`config.mk`:
```
export PLATFORM = asap7
export DESIGN_NAME = gcd_stein_seq
export DESIGN_NICKNAME = d
export VERILOG_FILES = /design/src/rtl/gcd_pkg.sv /design/src/rtl/gcd_stein_step.sv /design/src/rtl/gcd_stein_seq.sv
export SDC_FILE = /design/constraint.sdc
export NUM_CORES = 1
export LEC_CHECK = 0
export BUFFER_PORTS_ARGS = -buffer_cell BUFx2_ASAP7_75t_R
export CAP_MARGIN = 20
export CORE_MARGIN = 1
export CORE_UTILIZATION = 40
export CORNER = BC
export CTS_CLUSTER_DIAMETER = 10
export DETAILED_ROUTE_END_ITERATION = 8
export GPL_ROUTABILITY_DRIVEN = 0
export PLACE_DENSITY = 0.63
export SLEW_MARGIN = 25
export SYNTH_ARGS = -nofsm -noshare
export SYNTH_HDL_FRONTEND = slang
export SYNTH_SLANG_ARGS = --single-unit
```
`constraint.sdc`:
```
# times in ps, capacitances in fF
create_clock -name clk -period 320 [get_ports clk]
set_clock_uncertainty 10 [all_clocks]
set_input_delay 32 -clock clk [delete_from_list [all_inputs] [get_ports clk]]
set_output_delay 32 -clock clk [all_outputs]
set_load 0.5 [all_outputs]
```
`src/rtl/gcd_pkg.sv`:
```
// ============================================================================
// Module  : gcd_pkg
// Purpose : Shared state encoding and width helpers for the Stein GCD engine.
// Rev     : 1.0  initial release
// ============================================================================
`default_nettype none

package gcd_pkg;

  typedef enum logic [1:0] {
    IDLE   = 2'd0,
    REDUCE = 2'd1,
    DONE   = 2'd2
  } gcd_state_t;

  // Width of the common power-of-two exponent k.
  function automatic int k_width(input int w);
    return $clog2(w + 1);
  endfunction

  // Width of the optional REDUCE-cycle counter.
  function automatic int cnt_width(input int w);
    return $clog2(2 * w + 3);
  endfunction

endpackage

`default_nettype wire

```
`src/rtl/gcd_stein_step.sv`:
```
// ============================================================================
// Module  : gcd_stein_step
// Purpose : Purely combinational single REDUCE step of binary (Stein) GCD.
// Rev     : 1.0  initial release
// ============================================================================
`default_nettype none

module gcd_stein_step
  import gcd_pkg::*;
#(
  parameter int WIDTH = 8,
  parameter int KW    = k_width(WIDTH)
) (
  input  logic [WIDTH-1:0] u,
  input  logic [WIDTH-1:0] v,
  input  logic [KW-1:0]    k,
  output logic [WIDTH-1:0] u_nxt,
  output logic [WIDTH-1:0] v_nxt,
  output logic [KW-1:0]    k_nxt,
  output logic             term,
  output logic [WIDTH-1:0] gcd_val
);

  always_comb begin
    u_nxt   = u;
    v_nxt   = v;
    k_nxt   = k;
    term    = 1'b0;
    gcd_val = '0;
    if (u == '0) begin
      term    = 1'b1;
      gcd_val = v << k;
    end else if (v == '0) begin
      term    = 1'b1;
      gcd_val = u << k;
    end else if (!u[0] && !v[0]) begin
      u_nxt = u >> 1;
      v_nxt = v >> 1;
      k_nxt = k + 1'b1;
    end else if (!u[0]) begin
      u_nxt = u >> 1;
    end else if (!v[0]) begin
      v_nxt = v >> 1;
    end else if (u >= v) begin
      // Both odd: the difference is even, so one shift is always safe.
      u_nxt = (u - v) >> 1;
    end else begin
      u_nxt = (v - u) >> 1;
      v_nxt = u;
    end
  end

endmodule

`default_nettype wire

```
`src/rtl/gcd_stein_seq.sv`:
```
// ============================================================================
// Module  : gcd_stein_seq
// Purpose : Sequential binary GCD engine with valid/ready handshakes.
//           Optional REDUCE-cycle counter port under GCD_STEIN_CYCLE_CNT_EN.
// Rev     : 1.0  initial release
// ============================================================================
`default_nettype none

module gcd_stein_seq
  import gcd_pkg::*;
#(
  parameter int WIDTH = 8
) (
  input  logic             clk,
  input  logic             rst,
  input  logic             in_valid,
  output logic             in_ready,
  input  logic [WIDTH-1:0] a,
  input  logic [WIDTH-1:0] b,
  output logic             out_valid,
  input  logic             out_ready,
  output logic [WIDTH-1:0] result
`ifdef GCD_STEIN_CYCLE_CNT_EN
  ,
  output logic [cnt_width(WIDTH)-1:0] cycles
`endif
);

  localparam int KW = k_width(WIDTH);

  gcd_state_t       state, state_nxt;
  logic [WIDTH-1:0] u, v;
  logic [KW-1:0]    k;
  logic [WIDTH-1:0] u_nxt, v_nxt, gcd_val;
  logic [KW-1:0]    k_nxt;
  logic             term;

  gcd_stein_step #(
    .WIDTH (WIDTH),
    .KW    (KW)
  ) u_step (
    .u       (u),
    .v       (v),
    .k       (k),
    .u_nxt   (u_nxt),
    .v_nxt   (v_nxt),
    .k_nxt   (k_nxt),
    .term    (term),
    .gcd_val (gcd_val)
  );

  always_ff @(posedge clk) begin
    if (rst) state <= IDLE;
    else     state <= state_nxt;
  end

  always_comb begin
    state_nxt = state;
    in_ready  = 1'b0;
    out_valid = 1'b0;
    case (state)
      IDLE: begin
        in_ready = 1'b1;
        if (in_valid) state_nxt = REDUCE;
      end
      REDUCE: if (term) state_nxt = DONE;
      DONE: begin
        out_valid = 1'b1;
        if (out_ready) state_nxt = IDLE;
      end
      default: state_nxt = IDLE;
    endcase
  end

  always_ff @(posedge clk) begin
    if (rst) begin
      u      <= '0;
      v      <= '0;
      k      <= '0;
      result <= '0;
    end else begin
      case (state)
        IDLE: if (in_valid) begin
          u <= a;
          v <= b;
          k <= '0;
        end
        REDUCE: begin
          if (term) begin
            result <= gcd_val;
          end else begin
            u <= u_nxt;
            v <= v_nxt;
            k <= k_nxt;
          end
        end
        default: ;
      endcase
    end
  end

`ifdef GCD_STEIN_CYCLE_CNT_EN
  // Counts every REDUCE cycle, terminal step included; frozen through DONE.
  always_ff @(posedge clk) begin
    if (rst)                             cycles <= '0;
    else if (state == IDLE && in_valid)  cycles <= '0;
    else if (state == REDUCE)            cycles <= cycles + 1'b1;
  end
`endif

endmodule

`default_nettype wire

```
==> results of run 1 <==
[where the power goes]
group	internal, mW	total (mW)	switching [mW]
Clock	0.0535	0.107	0.0540
Combinational	0.492	1.01	0.522
Sequential	0.215	0.291	0.0764
[state kept, by name (all words and copies together) (netlist names)]
name,cells
k,4
result,8
state,2
u,8
v,8
[per-layer routing]
metal	vias to the layer above	part of all wire [%]
M3	217	50
M4	22	8.8
M7	-	0
M5	0	1.5
M1	1416	-
M6	0	0
M2	2010	39
[cells by family after synthesis]
family | after synthesis | share of synthesized area (%)
xor+xnor | 12 | 4.345
flops | 30 | 19.75
simple gates | 144 | 29.43
compound gates | 131 | 34.86
fa+ha+maj | 3 | 0.8887
buf+inv | 70 | 10.73
[cell usage in the layout, fill, tap and decap left out, types with 8 or more instances in the layout]
master,Yosys,final
NAND2x1,52,52
BUFx2,21,37
INVx1,34,34
AO21x1,33,33
OA211x2,33,33
DFFHQNx1,30,30
AND2x2,29,29
OA21x2,24,24
AND3x1,18,18
NOR2x1,14,14
AO221x1,12,12
BUFx3,3,11
XNOR2x2,8,8
OR4x1,8,8
[area by class of cell]
cell class	instances	share of cell area, %
Inverter	35	3.257
Sequential cell	30	18.43
Multi-Input combinational cell	290	64.88
Clock buffer	8	1.659
Timing Repair Buffer	43	7.097
Tap cell	76	4.670
[worst paths after layout]
kind	start	end	slack (ps)	cells past startpoint
min	rst	k[0]	0.3	2
max	v[2]	k[3]	54	7
max reg2reg	v[2]	k[3]	54	7
min reg2reg	result[0]	result[0]	40	2
[worst register-to-register path, stage by stage, from the launching register on]
cell and delay, ps:
DFFHQNx1 66, AND4x1 27, AO22x2 25, OA21x2 28, AO21x1 28, OR4x1 33
XOR2x2 26, AND2x2 14
[stage by stage]
step / util [%] / setup slack, ps / hold slack, ps / power, mW
2_1_floorplan: - / 70.87 / 29.84 / 1.220
3_3_place_gp: 43.29 / 56.52 / 37.89 / 1.294
6_report: 44.15 / 53.68 / 0.2516 / 1.413
5_1_grt: 44.15 / 45.98 / 0.8912 / 1.460
4_1_cts: 44.15 / 55.12 / 0.3937 / 1.406
3_5_place_dp: 43.29 / 54.67 / 39.35 / 1.299
==> results.txt, run 1 <==
The flow ran to the end, and the final reports show no timing, DRC or antenna violations. The fraction of post-synthesis cell area in the top cell type by area is 19.75%. The via count normalized by instance count is 7.604.

For this run, design rule violations remaining after detail routing come to 0. The most used flip-flop cell after synthesis is DFFHQNx1. In this run the core area contains 38 standard-cell rows. For this block, the initial DRC count from the detailed router was 101. The maximum net fanout on the critical path is 9. The number of top-level pins is 30. The detailed placement HPWL is 810.3 um. The CTS H-tree depth came out at 2. Counting instances in the post-synthesis netlist gives the leading cell types as NAND2x1, INVx1, AO21x1, OA211x2, DFFHQNx1. The core footprint is 107.5 um2. The post-synth net total is 410. The critical path data arrival time came out at 287 ps. Among all stages on the critical path, the largest delay is contributed by DFFHQNx1.

The footprint of the flip-flops and latches came out at 8.748 um2. In the final layout, the share of cells above drive strength 1 is 41.38%. Sorting the synthesized cells by area gives the leading types as DFFHQNx1, NAND2x1, OA211x2. After synthesis, the mean cell area works out to 0.1136 um2. The total number of clock tree sinks is 30. The post-layout instance count excluding filler cells is 482.

Setup repair after global routing left no endpoint under its margin. At the pin with the least slew margin, the transition time is 97.79 ps. After layout, the worst path uses 83.23% of the clock period. The final wirelength is 1.059 mm. Once the clock tree was built, the setup fixing pass inserted 0 buffers. Walking the worst path, the cells encountered are AND4x1 > AO22x2 > OA21x2 > AO21x1 > OR4x1 > XOR2x2 > AND2x2. The maximum count of clock buffers along a single path came out at 2. The total vias in the final route is 3665. The delay of the slowest critical-path stage is 66 ps. The clock tree from TritonCTS is done. The worst setup path is of the flop to flop kind. The insertion delay to the later sink of the worst-skew pair came out at 39 ps. The count of antenna-violating nets left after detailed routing came out at 0.

The final design area excluding fillers is 47.46 um2. Setup violations remaining at the end of the flow were counted as 0. The global routing stage identified its most utilized layer as M2.

The final period demand of the worst path is 266.3 ps. The leftover overflow at the end of global routing is 0. The total of cells resized after clock tree synthesis is 0. The leakage dissipation came out at 30.83 nW.

The total inserted antenna cells is 0. Summing all multi-input logic gate instances after layout gives 30.79 um2. The via count of the first global-routing pass came out at 3331. The number of buffers created by CTS came out at 5.

The final number of max-transition violations came out at 0. The largest voltage drop on the vdd net is 9.596 mV. The first global-routing pass estimated 1.661 mm of wire. CTS placed an instance of BUFx2 at the clock tree root.

Setup total negative slack on the finished layout was measured at 0 ps. STA classifies the critical path endpoint as a flop. The gate count after technology mapping is 390.

The count of nets after finishing came out at 425. Synthesis inferred 30 register bits. The required time reported for the critical path endpoint is 340 ps. The critical path launch point type is a flop. The sequential-to-total area share from yosys stat came out at 19.75%.

The most numerous cell in the Yosys netlist is NAND2x1. In the final routing, the length of wire on M2 measures 417 um. The post-synthesis instance area is 44.29 um2. The starting utilization of the core area is 41.21%. The sum of M4 wire segment lengths after detailed routing came out at 93 um. The die boundary width came out at 12.52 um. After detailed placement, the design holds a cell count of 472. The cell family contributing the most delay on the critical path is compound AO/OA/AOI/OAI gates. The filler cell count in the final layout came out at 548. The peak clock frequency supported by timing came out at 3755 MHz. The total global routing track utilization is 8.373%. The vertical die dimension is 12.52 um. The min-delay analysis places its worst path in the category input port to flop. The share of synthesized flip-flops with an asynchronous set or reset is 0%. In this run the cell area measured after placement is 46.52 um2.

The number of failing hold endpoints at the final stage is 0. The synthesis-to-layout area growth came out at 7.143%. The biggest area contributor in the post-synthesis netlist is DFFHQNx1. The hold buffer count at cts is 2.

Global routing consumed, on the M2 layer, 19.83% of the routing resources. The distinct cell type count of the synthesized netlist came out at 37. The count of buffering cells on the critical path with inverters included came out at 0. The floorplan step defined a die boundary enclosing 156.8 um2. The number of warnings printed during yosys synthesis is 1. The iteration count of the initial detailed-routing pass is 4. The M4 track demand over resource in global routing is 1.849%. Global routing consumed, on the M3 layer, 17.77% of the routing resources.

The largest net degree at the start of global routing came out at 29. The power density of the placed cells is 29760 nW/um2. The number of maximum-capacitance constraint violations came out at 0. The clock slew at the register clock pins of the worst setup and hold paths came out at 25 ps. The count of buffers added on input and output ports is 29. The detail-routed net length per standard cell is 2.197 um. The worst pin sits at a relative slew slack of 69.44%. The wire length on M3 came out at 533 um.
(Power assumes the default switching activity.)
==> inputs of run 2 (changes only) <==
PLACE_DENSITY = 0.65   (was 0.63)
clock period = 218 ps   (was 320 ps; I/O delays follow)
==> run 2 against run 1 <==
The flow now finishes with violations (setup timing). Count of clock-buffer cells in the layout is the same. Sequential cell count is the same. Die area is the same. Register-to-register slack got worse by 65 ps. Final cell count up 19%. Clock power is 48% higher. Sequential share of layout area fell by 3.0 points. Hold slack improved by 0.57 ps. Power rose by 87%. Routed wire length is 6.5% higher.
==> results.txt, run 2 (synthesized netlist as in run 1, its figures left out) <==
The critical path launch point type is a flop. The library cell used most frequently in the layout, excluding fill and tap cells, is BUFx3. The wire length on M3 is 594 um. The worst register-to-register path has a setup slack of -12 ps. In the final layout, the registers with the most flip-flops are result (8), u (8), v (8). The number of buffers created by CTS came out at 5. The synthesis-to-layout area growth came out at 28.51%. The floorplan row count is 38. The fraction of the cycle the final worst path needs is 105.4%.

The total of buffers placed on input and output ports came out at 29. The final reports fail on setup timing. The top cell types in the final layout, fill and taps aside, are BUFx3, NAND2x1, BUFx2.

The repair_antennas step left the layout with diodes totalling 0. The smallest clock period supported by the final layout is computed as 229.7 ps. For this run, the slowest stage of the critical path takes 51 ps. The class of the tightest hold or removal check is input port to flop.

The tool flagged a number of max-cap violations equal to 0. The overall die area is 156.8 um2. The vertical die dimension came out at 12.52 um.

The die boundary width came out at 12.52 um. The largest net degree at the start of global routing came out at 33. The count of antenna-violating nets left after detailed routing is 0. After detailed routing, the number of remaining DRC violations is 0. The cell family contributing the most delay on the critical path is compound AO/OA/AOI/OAI gates. Per report_power, the clock group accounts for 6.0% of the total. The final critical-path setup slack came out at -11.73 ps. The number of cells traversed by the worst register-to-register path is 7. The worst-case IR drop observed on VDD is 12.35 mV. The proportion of power drawn by combinational gates came out at 79.5%. In this run the count of I/O pins placed on the die edge is 30. The count of final setup violators came out at 16.

STA classifies the critical path endpoint as a flop. The signal on the critical path passes through AND4x2 > AO22x2 > OA21x2 > AO21x2 > OR4x1 > XOR2x2 > AND2x2. Of the total power, the share spent switching nets is 41.73%. The leftover overflow at the end of global routing is 0. The total number of clock tree sinks came out at 30. The power density of the placed cells is 46490 nW/um2.

The detail-routed net length per standard cell is 1.965 um. The insertion delay to the later sink of the worst-skew pair is 38 ps. The worst slew margin relative to its limit came out at 75.30%. The wire length of the first global-routing pass is 1.780 mm. The cell sitting at the root of the clock tree is a BUFx2.

After the first detailed-routing iteration, the DRC count stood at 113. The worst register-to-register path begins at u[3]. The flow ran to the end, but the final reports show violations. The final number of max-transition violations came out at 0.

The slowest stage of the critical path is the DFFHQNx1 cell. The required time reported for the critical path endpoint came out at 239 ps. The actual slew at the worst max-slew pin came out at 79.04 ps. The detailed-routing wirelength on M2 is 413 um. Global routing used 8.916% of the available tracks. Together, buffers and inverters on the worst path number 0. The endpoint identified for the worst register-to-register timing path is k[3]. Setup repair after global routing could not meet its margin everywhere. Prior to clock tree synthesis, the placed netlist has a worst setup slack of -20.49 ps. In this run the most critical hold path is launched from out_ready. Dividing the detail-routed via count by the number of cells gives 6.979. The total net switching power is 1.104 mW. The number of failing hold endpoints at the final stage came to 0. For this configuration, the core starts out at a cell density of 41.21%. The critical path runs through a total of 7 cells. The H-tree was split into 2 levels.

The clock tree from TritonCTS is done. The final wirelength came out at 1.128 mm. The fraction of final layout cells sized beyond drive strength 1 came out at 55.22%. Registers are responsible for 14.5% of the overall power.

The design draws 2.646 mW. At the end of the flow, the number of nets in the layout was 517. The maximum count of clock buffers along a single path came out at 2.

The leakage dissipation is 41.38 nW. For this run, the top clock speed supported by timing is 4353 MHz. The cell count of the worst hold path came out at 4. The internal power came out at 1.542 mW. The total vias in the final route is 4006.

Summed over all nets, wire length on M4 after detailed routing comes to 110 um. The maximum net fanout on the critical path came out at 6. After clock tree synthesis, the clock-pin slew on the worst setup and hold paths is 24 ps. The worst hold path terminates at state[1]. The pre-antenna-repair detailed-routing pass consisted of 4 iterations.

The critical path data arrival time came out at 251 ps. The core footprint came out at 107.5 um2. The via count of the first global-routing pass came out at 3720. The wire-length estimate of the detail-placed layout is 881 um. The setup path with the least slack is of type flop to flop.
==> run 2: cell count changes in the layout (fill, tap and decap cells not counted), moves of 4 or more <==
cell,previous run,this run
AND2x4,0,6
INVx2,1,5
NAND2x1,52,47
BUFx6f,1,10
INVx1,34,30
BUFx3,11,91
AND2x2,29,23
NAND2x2,0,5
==> run 2: worst register-to-register path: stages (launching register included) <==
cell      delay (ps)
DFFHQNx1          51
AND4x2            25
AO22x2            22
OA21x2            24
AO21x2            23
OR4x1             29
XOR2x2            25
AND2x2            14
==> run 2: what timing repair did <==
item,4_1_cts,5_1_grt
endpoints found under the hold margin,5,0
setup endpoints to repair,17,24
gates cloned,1,0
gates resized for setup,17,10
hold buffers,4,0
setup buffers,9,5
pin swaps,21,10
==> run 2: power by group through the flow <==
stage	clock network [mW]	logic, mW	registers [mW]
6_report	0.158	2.11	0.383
5_1_grt	0.165	2.17	0.386
2_1_floorplan	0	1.46	0.353
3_5_place_dp	0	1.89	0.393
3_3_place_gp	0	1.87	0.393
4_1_cts	0.160	2.03	0.380
==> run 2: metrics by stage <==
stage,hold WS [ps],instances,setup TNS [ps],utilization (%),instance area (um2)
after floorplan,19.64,390,-255.2,-,44.53
after global placement,31.68,548,-216.5,49.61,53.32
after detailed placement,32.11,548,-253.3,49.61,53.32
after CTS,0.3155,570,-81.86,52.18,56.09
after global routing,0.2878,574,-177.8,52.96,56.92
final,0.8168,574,-119.1,52.96,56.92
==> run 2: layout make-up <==
type	instances	area [um2]
well taps	76	2.216
multi-input cells	291	31.71
inverters	35	1.604
clock buffers	8	0.7873
flip-flops and latches	30	8.777
fillers	581	50.56
repair buffers	134	11.82
==> run 2: worst max-delay path by stage <==
stage | start | endpoint | slack (ps)
finish | u[3] | k[3] | -12
global route | u[3] | u[3] | -15
CTS | u[2] | u[3] | -9
detailed placement | u[2] | u[6] | -20
global placement | u[2] | u[6] | -18
floorplan | u[5] | v[1] | -28
==> run 2: layer usage <==
metal  part of all wire (%)  GRT usage, %
M3                       53         19.84
M7                        0             0
M6                        0             0
M2                       37         19.99
M4                      9.8         2.005
M5                     0.89        0.9424
==> inputs of run 3 (changes only) <==
SETUP_SLACK_MARGIN = 20.0   (was not set)
SKIP_LAST_GASP = 1   (was not set)
==> run 3 against run 2 <==
The flow still finishes with violations (setup timing). Die area unchanged. Via count increased by 2.0%. Routed wire length increased by 4.5%. Critical endpoint is now u[5]. Count of clock-buffer cells in the layout decreased by 1.
==> results.txt, run 3 (synthesized netlist as in run 1, its figures left out) <==
The run finished, with violations left. The checks that failed: setup timing. The detail route stage leaves a number of antenna-violating nets equal to 0. The number of buffers created by CTS came out at 5.

The tool flagged a number of max-cap violations equal to 0. In the layout the commonest cells are BUFx3, NAND2x1, BUFx2. The total of buffers placed on input and output ports came out at 29. Traced cell by cell, the critical path runs through XNOR2x2 > AND2x4 > AO32x1 > BUFx3 > AO22x2 > AND3x1 > OA21x2 > OA31x2. The final period demand of the worst path came out at 230.4 ps. The delay of the slowest critical-path stage is 51 ps. The clock group share of total power is 6.3%. The detailed placement HPWL is 912.1 um.

The core footprint is 107.5 um2. The fraction of the cycle the final worst path needs came out at 105.7%. The actual slew at the worst max-slew pin is 73.64 ps. The later pin in the worst-skew pair is clocked with a latency of 39 ps. The worst slew margin relative to its limit is 76.99%. The largest registers in the layout are result (8), u (8), v (8). The post-place instance area came out at 53.44 um2. The fraction of power spent switching nets is 41.07%. The fraction of final layout cells sized beyond drive strength 1 came out at 56.35%. The proportion of power drawn by combinational gates is 80.3%. The clock slew at the register clock pins of the worst setup and hold paths came out at 26 ps. The maximum net fanout on the critical path came out at 4. STA classifies the critical path endpoint as a flop. The first global-routing pass estimated 1.845 mm of wire. By startpoint and endpoint, the worst setup path is classified as flop to flop. TritonCTS built the clock tree.

The count of final setup violators came out at 16. The count of nets after finishing came out at 523. The tree built by TritonCTS fans out to 30 sinks. The total instance count after detailed placement came out at 547. The final number of max-transition violations was 0.

The final critical-path setup slack is -12.38 ps. After routing, the total negative slack on setup checks comes to -114.1 ps. For the worst setup path, the data required time is 238 ps.

The share of the core filled with cells is 54.19%. The worst setup path is launched from a flop. The sequential share of power is 13.4%.

The total overflow left after global routing is 0. The synthesis-to-layout area growth came out at 31.50%. The floorplan step defined a die boundary enclosing 156.8 um2. The vertical die dimension is 12.52 um.

The worst hold path belongs to the class input port to flop. Setup repair after global routing could not meet its margin everywhere. Leaving out fill and tap cells, the most frequent cell in the layout is BUFx3. The final wirelength is 1.179 mm. The filler cells instantiated in the layout total 554. Summing all multi-input logic gate instances after layout gives 32.06 um2. Entering global routing, the biggest net connects 32 pins.

The internal power is 1.634 mW. The total inserted antenna cells came out at 0. The analysis attributes to net switching a power of 1.139 mW. The slowest stage of the critical path belongs to the cell DFFHQNx1. The leakage dissipation came out at 42.34 nW. The via count of the first global-routing pass is 3708. CTS placed an instance of BUFx2 at the clock tree root. The worst setup slack before clock tree synthesis is -16.88 ps. The die boundary width came out at 12.52 um. The number of top-level pins is 30. In this run the power density over the cells is 47600 nW/um2.

The CTS H-tree depth is 2. In the routed layout, each cell is associated on average with a via count of 7.045. The number of remaining DRC errors is 0. The total vias in the final route came out at 4086. Across the VDD grid, the largest voltage drop is 15.13 mV. The total global routing track utilization came out at 9.307%.

The critical path data arrival time came out at 251 ps. The maximum count of clock buffers along a single path came out at 2. The detail-routed net length per standard cell came out at 2.033 um. The post-layout instance count excluding filler cells is 580. The iteration-0 DRC count of the detailed router is 131. The floorplan has 38 rows.

The footprint of the flip-flops and latches is 8.777 um2. The starting utilization of the core area is 41.21%. Derived from the worst setup path, the maximum achievable clock frequency is 4341 MHz. The iteration count of the initial detailed-routing pass is 4.

The number of failing hold endpoints at the final stage is 0. The final design area excluding fillers came out at 58.25 um2.
-- run 3: cell types whose count changed in the layout (fill, tap and decap cells not counted), moves of 2 or more --
| cell | delta |
|---|---|
| INVx3 | +2 |
| BUFx6f | +4 |
| INVx1 | -2 |
| AND5x1 | -2 |
| AND5x2 | +2 |
-- run 3: layer usage --
layer	vias up	wire length (um)	GRT usage [%]	share of wire, %
M1	1615	-	-	-
M2	2176	420	20.77	36
M3	268	613	20.64	52
M4	27	128	2.214	11
M5	0	17	1.077	1.4
M6	0	0	0	0
M7	-	0	0	0
-- run 3: path summary, 6_finish.rpt --
path | cells past startpoint | startpoint | slack, ps | to
worst min register to register | 2 | result[0] | 38 | result[0]
worst max-delay path | 8 | v[3] | -12 | u[5]
worst min-delay path | 4 | out_ready | 2 | state[1]
worst max register to register | 8 | v[3] | -12 | u[5]
-- run 3: area by class of cell --
cell class              count  share of cell area [%]
multi-input cells         291                   55.04
repair buffers            140                   21.65
flip-flops and latches     30                   15.07
well taps                  76                   3.805
inverters                  35                   2.879
clock buffers               7                   1.427
clock inverters             1                  0.1252
-- run 3: power groups by stage --
stage / clock (mW) / sequential [mW] / combinational (mW)
finish: 0.175 / 0.372 / 2.23
global route: 0.181 / 0.376 / 2.30
CTS: 0.175 / 0.369 / 2.11
detailed placement: 0 / 0.379 / 1.91
global placement: 0 / 0.378 / 1.91
floorplan: 0 / 0.354 / 1.46
-- run 3: repair_timing --
item / 4_1_cts / 5_1_grt
gates cloned: 1 / 0
pin swaps: 23 / 22
setup buffers: 10 / 10
setup endpoints to repair: 26 / 26
gates resized for setup: 28 / 10
endpoints found under the hold margin: 4 / 0
hold buffers: 4 / 0
-- run 3: metrics by stage --
stage	hold slack (ps)	total power [mW]
detailed placement	32.53	2.294
CTS	1.208	2.652
global route	0.5063	2.852
global placement	32.70	2.286
finish	2.386	2.773
floorplan	19.64	1.816
-- run 3: worst max-delay path: cells and delay by family (launching register included) --
family,cells,cell delay (ps)
XOR/XNOR,1,28
buffers and inverters,1,19
flip-flops,1,51
AO/OA/AOI/OAI,4,80
AND/OR/NAND/NOR,2,33
